**src/rtl/boot_rom_pkg.sv**
```systemverilog
// Shared types and defaults for the boot ROM arbiter slice.
package boot_rom_pkg;

  localparam int ROM_WORDS_DEF = 800;
  localparam int ROM_AW_DEF    = 10;

  // 0 = core instruction fetch, 1 = debug/data read path
  typedef logic owner_t;

  typedef struct packed {
    logic   v;
    owner_t owner;
    logic   err;
  } rom_resp_t;

endpackage

```
**src/rtl/boot_rom_arbiter_rr_arb2.sv**
```systemverilog
// Two-way combinational picker: round-robin against the previous owner, or port 0 first.
module rr_arb2
  import boot_rom_pkg::*;
(
  input  logic [1:0] req,
  input  owner_t     last,
  input  logic       rr_en,
  output logic [1:0] gnt
);

  always_comb begin
    gnt = req;
    if (req == 2'b11) begin
      if (rr_en && (last == 1'b0)) begin
        gnt = 2'b10;
      end else begin
        gnt = 2'b01;
      end
    end
  end

endmodule

```
**src/rtl/boot_rom_arbiter.sv**
```systemverilog
// Shares the single-ported boot ROM between instruction fetch (port 0) and debug reads (port 1).
module boot_rom_arbiter
  import boot_rom_pkg::*;
#(
  parameter int ROM_WORDS = ROM_WORDS_DEF,
  parameter int ROM_AW    = ROM_AW_DEF,
  parameter bit RR_EN     = 1'b1
) (
  input  logic              CLK,
  input  logic              RST,
  input  logic              m0_req,
  input  logic [31:0]       m0_addr,
  output logic              m0_gnt,
  output logic              m0_rvalid,
  output logic [31:0]       m0_rdata,
  output logic              m0_err,
  input  logic              m1_req,
  input  logic [31:0]       m1_addr,
  output logic              m1_gnt,
  output logic              m1_rvalid,
  output logic [31:0]       m1_rdata,
  output logic              m1_err,
  output logic              rom_csn,
  output logic [ROM_AW-1:0] rom_a,
  input  logic [31:0]       rom_q
);

  localparam logic [ROM_AW:0] WORDS_LIM = (ROM_AW+1)'(ROM_WORDS);

  logic [1:0]        gnt_p0;
  owner_t            last_owner;
  owner_t            sel_p0;
  logic              vld_p0;
  logic [31:0]       addr_p0;
  logic [ROM_AW-1:0] word_p0;
  logic              in_range_p0;
  logic              issue_p0;
  logic [ROM_AW-1:0] rom_a_q;
  rom_resp_t         resp_p1;
  logic              own0_p1;
  logic              own1_p1;
  logic              unused_addr_bits;

  rr_arb2 u_arb (
    .req   ({m1_req, m0_req}),
    .last  (last_owner),
    .rr_en (RR_EN),
    .gnt   (gnt_p0)
  );

  // Stage p0: grant, address select, range check and ROM issue
  assign sel_p0      = gnt_p0[1];
  assign vld_p0      = |gnt_p0;
  assign addr_p0     = sel_p0 ? m1_addr : m0_addr;
  assign word_p0     = addr_p0[ROM_AW+1:2];
  assign in_range_p0 = ({1'b0, word_p0} < WORDS_LIM);
  assign issue_p0    = vld_p0 & in_range_p0;

  // Byte-lane and high address bits never reach the ROM or the range check
  assign unused_addr_bits = ^{addr_p0[31:ROM_AW+2], addr_p0[1:0]};

  assign m0_gnt  = gnt_p0[0];
  assign m1_gnt  = gnt_p0[1];
  assign rom_csn = ~issue_p0;
  // Out-of-range grants leave the ROM address where the last real access put it
  assign rom_a   = issue_p0 ? word_p0 : rom_a_q;

  always_ff @(posedge CLK or posedge RST) begin
    if (RST) begin
      last_owner <= 1'b1;
      rom_a_q    <= '0;
      resp_p1    <= '0;
    end else begin
      if (vld_p0) begin
        last_owner <= sel_p0;
      end
      if (issue_p0) begin
        rom_a_q <= word_p0;
      end
      resp_p1 <= '{v: vld_p0, owner: sel_p0, err: ~in_range_p0};
    end
  end

  // Stage p1: route the ROM word or the error response back to the owner
  assign own0_p1   = resp_p1.v & (resp_p1.owner == 1'b0);
  assign own1_p1   = resp_p1.v & (resp_p1.owner == 1'b1);
  assign m0_rvalid = own0_p1;
  assign m1_rvalid = own1_p1;
  assign m0_err    = own0_p1 & resp_p1.err;
  assign m1_err    = own1_p1 & resp_p1.err;
  assign m0_rdata  = (own0_p1 && !resp_p1.err) ? rom_q : 32'h0;
  assign m1_rdata  = (own1_p1 && !resp_p1.err) ? rom_q : 32'h0;

endmodule

```
**config.mk**
```make
export PLATFORM = ihp-sg13g2
export DESIGN_NAME = boot_rom_arbiter
export DESIGN_NICKNAME = d
export VERILOG_FILES = /design/src/rtl/boot_rom_pkg.sv /design/src/rtl/boot_rom_arbiter_rr_arb2.sv /design/src/rtl/boot_rom_arbiter.sv
export SDC_FILE = /design/constraint.sdc
export NUM_CORES = 1
export LEC_CHECK = 0
export ABC_AREA = 1
export BUFFER_PORTS_ARGS = -buffer_cell sg13g2_buf_4
export CAP_MARGIN = 15
export CORE_MARGIN = 20
export CORE_UTILIZATION = 34
export DETAILED_ROUTE_END_ITERATION = 8
export GPL_ROUTABILITY_DRIVEN = 0
export HOLD_SLACK_MARGIN = 0.06
export PLACE_DENSITY = 0.81
export SLEW_MARGIN = 5
export SYNTH_ARGS = -nofsm -noshare
export SYNTH_HDL_FRONTEND = slang
export SYNTH_SLANG_ARGS = --single-unit
```
**constraint.sdc**
```tcl
create_clock -name CLK -period 2.2 [get_ports CLK]
set_input_delay 0.66 -clock CLK [delete_from_list [all_inputs] [get_ports CLK]]
set_output_delay 0.66 -clock CLK [all_outputs]
set_load 0.02 [all_outputs]
```
==> metrics.txt, run 1 <==
status finished, final reports clean; CTS Buf Count 3; r2r setup slk 1020 ps; router iterations before antenna repair 4; DR WL Metal3 4.27 mm; Hold Vio Cnt, Final 0; clk_skew 5.34 ps; Metal4 WL 70 um; register area share after synthesis 0.316; die width 120 um; DR DRC count 0; top-area cell type share of the netlist area 0.316; share of cells above drive strength 1 0.499; final worst path period share 0.996; worst-case setup margin in the final layout 8.11 ps; Layout area overhead 107%; clock transition at the registers of the reported paths 40 ps; CTS sink count 14; Tightest Hold Check Type reg -> reg; WL/cell 23.5 um; CTS root buf buf_4; placement row count 20; largest cells by area after synthesis dfrbpq_1, nor2_1, inv_1, nand2_1, nand2_2; # setup viols final 0; GRT Resource Usage Total 0.0745; diodes inserted 0; CP Max Fanout 7; cell count after synthesis 203; yosys warns 1; pre-CTS WS -7.61 ps; Die Ht 120 um; core area 6020 um^2; Tmin final 2190 ps; Final Slew Violations 0; Synth Cell Area 2170 um^2; Pleak 147 nW; Mapped Nets 303; RSZ-0062 raised after global routing true; max-fanout violation count 0; Synth Register Bits 14; syn avg cell area 10.7 um^2; Initial Util 0.361; Tapcell Cnt 0; Slew @ Worst Pin 209 ps; crit start category input pin; wl on Metal2 4.04 mm; f_max 456 MHz; DPL Wire Length 7.44 mm; Peak VDD IR 2790 uV; pwr dens 231 nW/um^2; Worst EP required 1540 ps; fin nets 459; DRT iter0 DRCs 59; gr ovfl total 0; CP endpoint kind output port; vias in the first global route 1550; Synth cell types 15; largest net degree at the start of global routing 9; fillers 288; initial antenna violation count 0; CTS tree done; I/O pin count 181; max_slew headroom 0.917; Antenna Nets Post-Route 0; Worst EP arrival 1530 ps; port buffer count 136; first-pass GRT wire length 11.5 mm; maxcap violations 0; deepest clock path buffer count 2; die area 14400 um^2; kind of critical path in -> out; Setup TNS 0 ps; DR vias/cell 4.50; WL final 8.38 mm; Hold WS 307 ps; Hold Path Stages 2; Clock Latency Late Sink 170 ps; Reg2Reg Depth 10; routed vias 1605; H-tree depth 1; leading area contributor after synthesis dfrbpq_1
[through the flow]
stage,power (mW),std cells,instance area [um^2],util
CTS,0.983,352,4280,0.710
floorplan,0.622,203,2170,-
global route,1.09,357,4490,0.745
finish,1.04,357,4490,0.745
detailed placement,0.880,349,4210,0.699
global placement,0.875,349,4210,0.699
[layout by cell type, fill, tap and decap left out]
cell type	n
nand3_1	14
inv_4	1
dfrbpq_1	14
nand2b_1	3
inv_1	47
buf_4	127
nand2_1	5
nand2b_2	2
buf_1	21
buf_16	1
inv_2	1
a21oi_1	1
o21ai_1	3
buf_2	2
nand2_2	30
mux2_1	5
buf_8	13
nor2_2	1
nor2_1	66
[cell usage after synthesis]
cell      count
nor2_1       67
inv_1        48
nand2_1      21
dfrbpq_1     14
nand2_2      14
nand3_1      14
buf_1         7
mux2_1        5
nand2b_1      3
o21ai_1       3
buf_8         2
nand2b_2      2
a21oi_1       1
buf_4         1
inv_4         1
[cell type report]
type / count / area [um^2] / share of cell area
Inverter: 49 / 274 / 0.0610
Clock buffer: 3 / 43.5 / 0.00970
Timing Repair Buffer: 161 / 2320 / 0.517
Multi-Input combinational cell: 130 / 1160 / 0.259
Sequential cell: 14 / 686 / 0.153
[path summary, 6_finish.rpt]
kind,from,endpoint
worst max-delay path,m0_req,rom_a[6]
worst min-delay path,rom_a_q[7],rom_a_q[7]
worst max register to register,last_owner,rom_a_q[3]
worst min register to register,rom_a_q[7],rom_a_q[7]
max in group asynchronous,RST,resp_p1[0]
min in group asynchronous,RST,rom_a_q[8]
[worst max-delay path, cell delays in order]
cell     delay (ps)
buf_16           60
nand2_2          30
nand2_2         110
o21ai_1         160
nor2_2           70
nand2_2          50
buf_2           110
nand3_1         120
nand2_2          80
buf_8            80
[per-layer routing]
layer   GRT usage  share of wire
Metal2      0.171           0.48
Metal3      0.131           0.51
Metal4          0         0.0084
Metal5          0              0
[cell families after synthesis]
kind of cell / after synthesis / share of synthesized area
AOI/OAI and AO/OA: 4 / 0.0167
buffers and inverters: 59 / 0.177
DFF: 14 / 0.316
muxes: 5 / 0.0418
and+or+nand+nor: 121 / 0.449
[repair_timing]
action,4_1_cts,5_1_grt
setup buffers,0,6
gates resized for setup,4,28
setup endpoints to repair,5,10
hold buffers,0,0
pin swaps,4,7
[where the power goes]
part | switching (mW) | internal (mW)
Sequential | 0.0129 | 0.394
Combinational | 0.254 | 0.277
Clock | 0.0488 | 0.0503
[registers in the layout, summed over array words and instances (netlist names)]
register / count
last_owner: 1
resp_p1: 3
rom_a_q: 10
Power figures use the tool's default switching activity.
==> inputs of run 2 (changes only) <==
Settings changed: REMOVE_ABC_BUFFERS from default to 1.
==> run 2 against run 1 <==
Net effect: setup slack got worse by 0.53 ps; clock power fell by 3.5%; sequential power barely moved; critical path depth did not move; flip-flop and latch count did not move; hold slack got worse by 9.7 ps; maximum frequency barely moved; register-to-register slack improved by 20 ps; global-route usage rose by 0.28 points; largest cell class unchanged; highest routed layer unchanged.
==> metrics.txt, run 2 (synthesis gave the netlist of run 1 again) <==
first-pass GRT wire length 12.1 mm; placement row count 20; max_slew headroom 0.918; vias in the first global route 1680; Worst path most repeated cell nand2_2; DR top layer Metal4; Layout area overhead 105%; Clock power frac 0.094; status finished, final reports clean; Worst path depth 10; DR WL Metal3 4.96 mm; fillers 309; Post-Layout Cell Count 358; Regs by FF count rom_a_q x10, resp_p1 x3, last_owner x1; Net Sw Frac 0.302; Cell Chain, Critical Path buf_16 > nand2_2 > nand2_2 > o21ai_1 > nor2_2 > nand2_2 > buf_2 > nand3_1 > nand2_2 > buf_4; Tightest Hold Check Type reg -> reg; I/O pin count 181; RSZ-0062 raised after global routing true; Final Util 0.739; die area 14400 um^2; WL/cell 23.4 um; Metal4 WL 20 um; Peak VDD IR 4360 uV; max-fanout violation count 0; final worst path period share 0.997; CTS root buf buf_4; Slew @ Worst Pin 206 ps; # setup viols final 0; Pwr Total 1.02 mW; DR DRC count 0; CP bufs+invs 3; CP endpoint kind output port; max incr delay on CP 160 ps; max reg flops 10; Final Slew Violations 0; commonest non-fill, non-tap cell in the layout buf_4; share of cells above drive strength 1 0.483; commonest non-fill, non-tap cells in the layout buf_4, nor2_1, inv_1; DR vias/cell 4.39; Top delay family on crit path simple AND/OR/NAND/NOR gates; gr ovfl total 0; worst-case setup margin in the final layout 7.58 ps; Pleak 145 nW; Hold Path Stages 2; deepest clock path buffer count 2; maxcap violations 0; combinational share of power 0.507; CP Max Fanout 7; f_max 456 MHz; Net Sw Power 0.308 mW; WL final 8.38 mm; kind of critical path in -> out; clock transition at the registers of the reported paths 40 ps; Cell Count Post-Placement 351; Seq pwr share 0.399; fin nets 460; router iterations before antenna repair 4; Tapcell Cnt 0; die width 120 um; CTS sink count 14; Reg2Reg Depth 11; Int Pwr 0.711 mW; Worst EP arrival 1530 ps; Initial Util 0.361; DRT iter0 DRCs 58; Largest Register rom_a_q; initial antenna violation count 0; Tmin final 2190 ps; Hold Vio Cnt, Final 0; CTS tree done; pre-CTS WS -17.6 ps; Setup TNS 0 ps; diodes inserted 0; crit start category input pin; pwr dens 229 nW/um^2; Die Ht 120 um; CTS Buf Count 3; routed vias 1570; CP max-delay cell o21ai_1; wl on Metal2 3.40 mm; H-tree depth 1; Worst EP required 1540 ps; DPL Wire Length 7.64 mm; port buffer count 136; clk_skew 1.08 ps; GRT Resource Usage Total 0.0773; Antenna Nets Post-Route 0; Clock Latency Late Sink 170 ps; largest net degree at the start of global routing 9; core area 6020 um^2
==> run 2: cell count changes in the layout (fill, tap and decap cells not counted) <==
cell     delta
nand2_2     -5
inv_1       +1
inv_2       -1
buf_4       +3
buf_8       -3
nand2_1     +5
buf_2       +1
==> run 2: path summary, 6_finish.rpt <==
check / from / end / slack (ps)
worst max register to register: last_owner / rom_a_q[1] / 1040
worst max-delay path: m0_req / rom_a[6] / 8
worst min-delay path: rom_a_q[8] / rom_a_q[8] / 300
worst min register to register: rom_a_q[8] / rom_a_q[8] / 300
max in group asynchronous: RST / resp_p1[1] / 1100
min in group asynchronous: RST / rom_a_q[4] / 830
==> run 2: repair_timing <==
item / CTS / global route
setup buffers: 2 / 2
gates resized for setup: 5 / 20
gates cloned: 0 / 0
hold buffers: 0 / 0
endpoints found under the setup margin: 3 / 11
pin swaps: 4 / 8
==> run 2: power by group through the flow <==
stage,clock [mW],combinational [mW],sequential (mW)
floorplan,0,0.199,0.408
global placement,0,0.463,0.410
detailed placement,0,0.469,0.411
CTS,0.0980,0.482,0.407
global route,0.106,0.556,0.409
finish,0.0956,0.517,0.407
==> run 2: through the flow <==
stage	hold slack, ps	instance area (um^2)
floorplan	298	2060
global placement	287	4210
detailed placement	292	4210
CTS	303	4300
global route	318	4450
finish	298	4450
==> run 2: routing by layer <==
layer,track usage,up-vias
Metal4,0,0
Metal2,0.149,660
Metal1,-,900
Metal3,0.158,10
Metal5,0,-
==> run 2: final cells by class <==
class | count | area, um^2 | share of cell area
inverters | 49 | 272 | 0.0611
flip-flops and latches | 14 | 686 | 0.154
multi-input cells | 130 | 1140 | 0.257
repair buffers | 162 | 2300 | 0.518
clock buffers | 3 | 43.5 | 0.00978
==> run 2: worst min-delay path, cell delays in order, from the launching register on <==
cell and delay [ps]:
dfrbpq_1 180, nand2_2 40, nand2_2 40
==> inputs of run 3 (changes only) <==
Settings changed: CORE_ASPECT_RATIO from default to 1.1, CORE_UTILIZATION 34 to 35, PLACE_DENSITY 0.81 to 0.83, SYNTH_HIERARCHICAL from default to 1.
==> run 3 against run 2 <==
Net effect: the run now ends with negative setup slack unresolved; cell count up 9.5%; total power increased by 1.8%; maximum frequency shrank 5.3%; core utilization up 5.9 points; sequential share of layout area fell by 1.1 points; area after synthesis rose by 2.5%; sequential power is essentially flat; routed wire length grew 10%; die area down 0.24%; global-route usage increased by 0.88 points; synthesized cell count decreased by 0.49%; register-to-register slack got worse by 830 ps; critical path type unchanged; highest routed layer unchanged.
==> metrics.txt, run 3 <==
largest cells by area after synthesis dfrbpq_1, nor2_1, inv_1, nand2_2, nand2_1; Layout area overhead 116%; r2r setup slk 210 ps; Tmin final 2310 ps; commonest non-fill, non-tap cells in the layout buf_4, nor2_1, buf_1; commonest non-fill, non-tap cell in the layout buf_4; H-tree depth 1; clock transition at the registers of the reported paths 50 ps; leading area contributor after synthesis dfrbpq_1; Worst EP required 1540 ps; CP max-delay cell buf_4; Synth cell types 19; status complete, but fails checks; max-fanout violation count 0; vias in the first global route 1694; Synth top cells by count nor2_1, inv_1, nand2_2; DR vias/cell 4.47; first-pass GRT wire length 13.4 mm; Tightest Hold Check Type reg -> reg; CP bufs+invs 5; Cell Count Post-Placement 362; fin nets 494; Initial Util 0.370; router iterations before antenna repair 4; Cell Chain, Critical Path buf_8 > a21oi_2 > buf_8 > buf_8 > nand2b_1 > nand2b_1 > nor2_2 > nand2_2 > nand2_2 > buf_4 > nand2_2 > nand2_2 > buf_4; CTS tree done; DR DRC count 0; kind of critical path in -> out; CTS Buf Count 3; clk_skew 2.28 ps; Tapcell Cnt 0; Hold-fix buffers, CTS 0; largest family of logic cells by synthesized area simple AND/OR/NAND/NOR gates; Pleak 132 nW; # setup viols final 12; die width 116 um; core area 6020 um^2; pwr dens 216 nW/um^2; Slew @ Worst Pin 214 ps; DPL Wire Length 7.85 mm; max incr delay on CP 120 ps; worst-case setup margin in the final layout -114 ps; most common cell in the netlist nor2_1; initial antenna violation count 0; final worst path period share 1.05; f_max 432 MHz; wl on Metal2 3.80 mm; Metal4 WL 88 um; maxcap violations 0; Regs by FF count rom_a_q x10, resp_p1 x3, last_owner x1; Peak VDD IR 2500 uV; syn avg cell area 11.0 um^2; Post-Layout Cell Count 392; port buffer count 136; Antenna Nets Post-Route 0; CP endpoint kind output port; largest net degree at the start of global routing 9; Final Util 0.797; I/O pin count 181; Hold Vio Cnt, Final 0; deepest clock path buffer count 2; DRT iter0 DRCs 69; CTS sink count 14; max_slew headroom 0.915; routed vias 1753; Final Slew Violations 0; Synth Cell Area 2230 um^2; GRT Resource Usage Total 0.0861; Die Ht 124 um; Worst EP arrival 1650 ps; simple-gate share of the synthesized area 0.462; Synth Register Bits 14; crit start category input pin; Largest Register rom_a_q; top-area cell type share of the netlist area 0.308; yosys warns 4; Clock Latency Late Sink 170 ps; Worst path most repeated cell nand2_2; compound-cell area share of the yosys netlist 0.00815; placement row count 21; XOR/XNOR Fraction of Synth Area 0; gr ovfl total 0; diodes inserted 0; WL/cell 23.5 um; Setup TNS -1040 ps; ys flop type dfrbpq_1; CP Max Fanout 7; CTS root buf buf_4; die area 14300 um^2; Top delay family on crit path simple AND/OR/NAND/NOR gates; WL final 9.23 mm; register area share after synthesis 0.308; share of cells above drive strength 1 0.492; failing checks negative setup slack; RSZ-0062 raised after global routing true; max reg flops 10; DR WL Metal3 5.34 mm; cell count after synthesis 202; post-synthesis mux area share 0.0407
[run 3: cell types whose count changed after synthesis, moves of 2 or more]
cell / before / now
inv_1: 48 / 44
nand2b_1: 3 / 5
nand2_2: 14 / 22
nor2_2: 0 / 2
o21ai_1: 3 / 0
nand3_1: 14 / 10
nand2_1: 21 / 13
nor2_1: 67 / 69
[run 3: worst paths after layout]
kind                                  from  cells past startpoint    endpoint
max in group asynchronous              RST                      3  rom_a_q[5]
worst min-delay path            rom_a_q[6]                      2  rom_a_q[6]
worst max register to register  last_owner                     25  rom_a_q[5]
min in group asynchronous              RST                      2  rom_a_q[9]
worst max-delay path                m0_req                     13    rom_a[3]
worst min register to register  rom_a_q[6]                      2  rom_a_q[6]
[run 3: metal layers]
layer | part of all wire | global-route usage | vias up
Metal1 | - | - | 967
Metal2 | 0.41 | 0.175 | 748
Metal3 | 0.58 | 0.169 | 38
Metal4 | 0.0095 | 0 | 0
Metal5 | 0 | 0 | -
[run 3: logic make-up (layout without fill, tap and decap cells)]
logic type      Yosys count  after routing
mux                       5              5
simple gates            124            124
buf+inv                  56            246
other cells               1              1
flops                    14             14
compound gates            2              2
[run 3: layout make-up]
type                       count  area, um^2
tie                            1        7.26
inverter                      46         274
timing repair buffer         197        2620
multi-input combinational    131        1170
clock buffer                   3        43.5
fill                         271        1220
sequential                    14         686
[run 3: timing repair]
action                     in CTS  in global routing
hold endpoints to repair        0                  0
gates resized for setup        22                 14
pin swaps                       1                  4
setup buffers                  23                  7
setup endpoints to repair      11                 12
[run 3: power breakdown]
group | total, mW | switching [mW] | internal, mW
Clock | 0.0974 | 0.0471 | 0.0502
Sequential | 0.409 | 0.0114 | 0.398
Combinational | 0.531 | 0.249 | 0.282
[run 3: through the flow]
stage / hold WS, ps / power (mW) / setup WS [ps] / cell area, um^2
2_1_floorplan: 316 / 0.603 / -525 / 2090
3_3_place_gp: 277 / 0.851 / -110 / 4340
3_5_place_dp: 281 / 0.860 / -150 / 4340
4_1_cts: 296 / 1.01 / -72.0 / 4710
5_1_grt: 306 / 1.09 / -179 / 4800
6_report: 292 / 1.04 / -114 / 4800
[run 3: worst min-delay path: cells and delay by family (launching register included)]
family        cells  cell delay (ps)
flops             1              180
simple gates      2               80
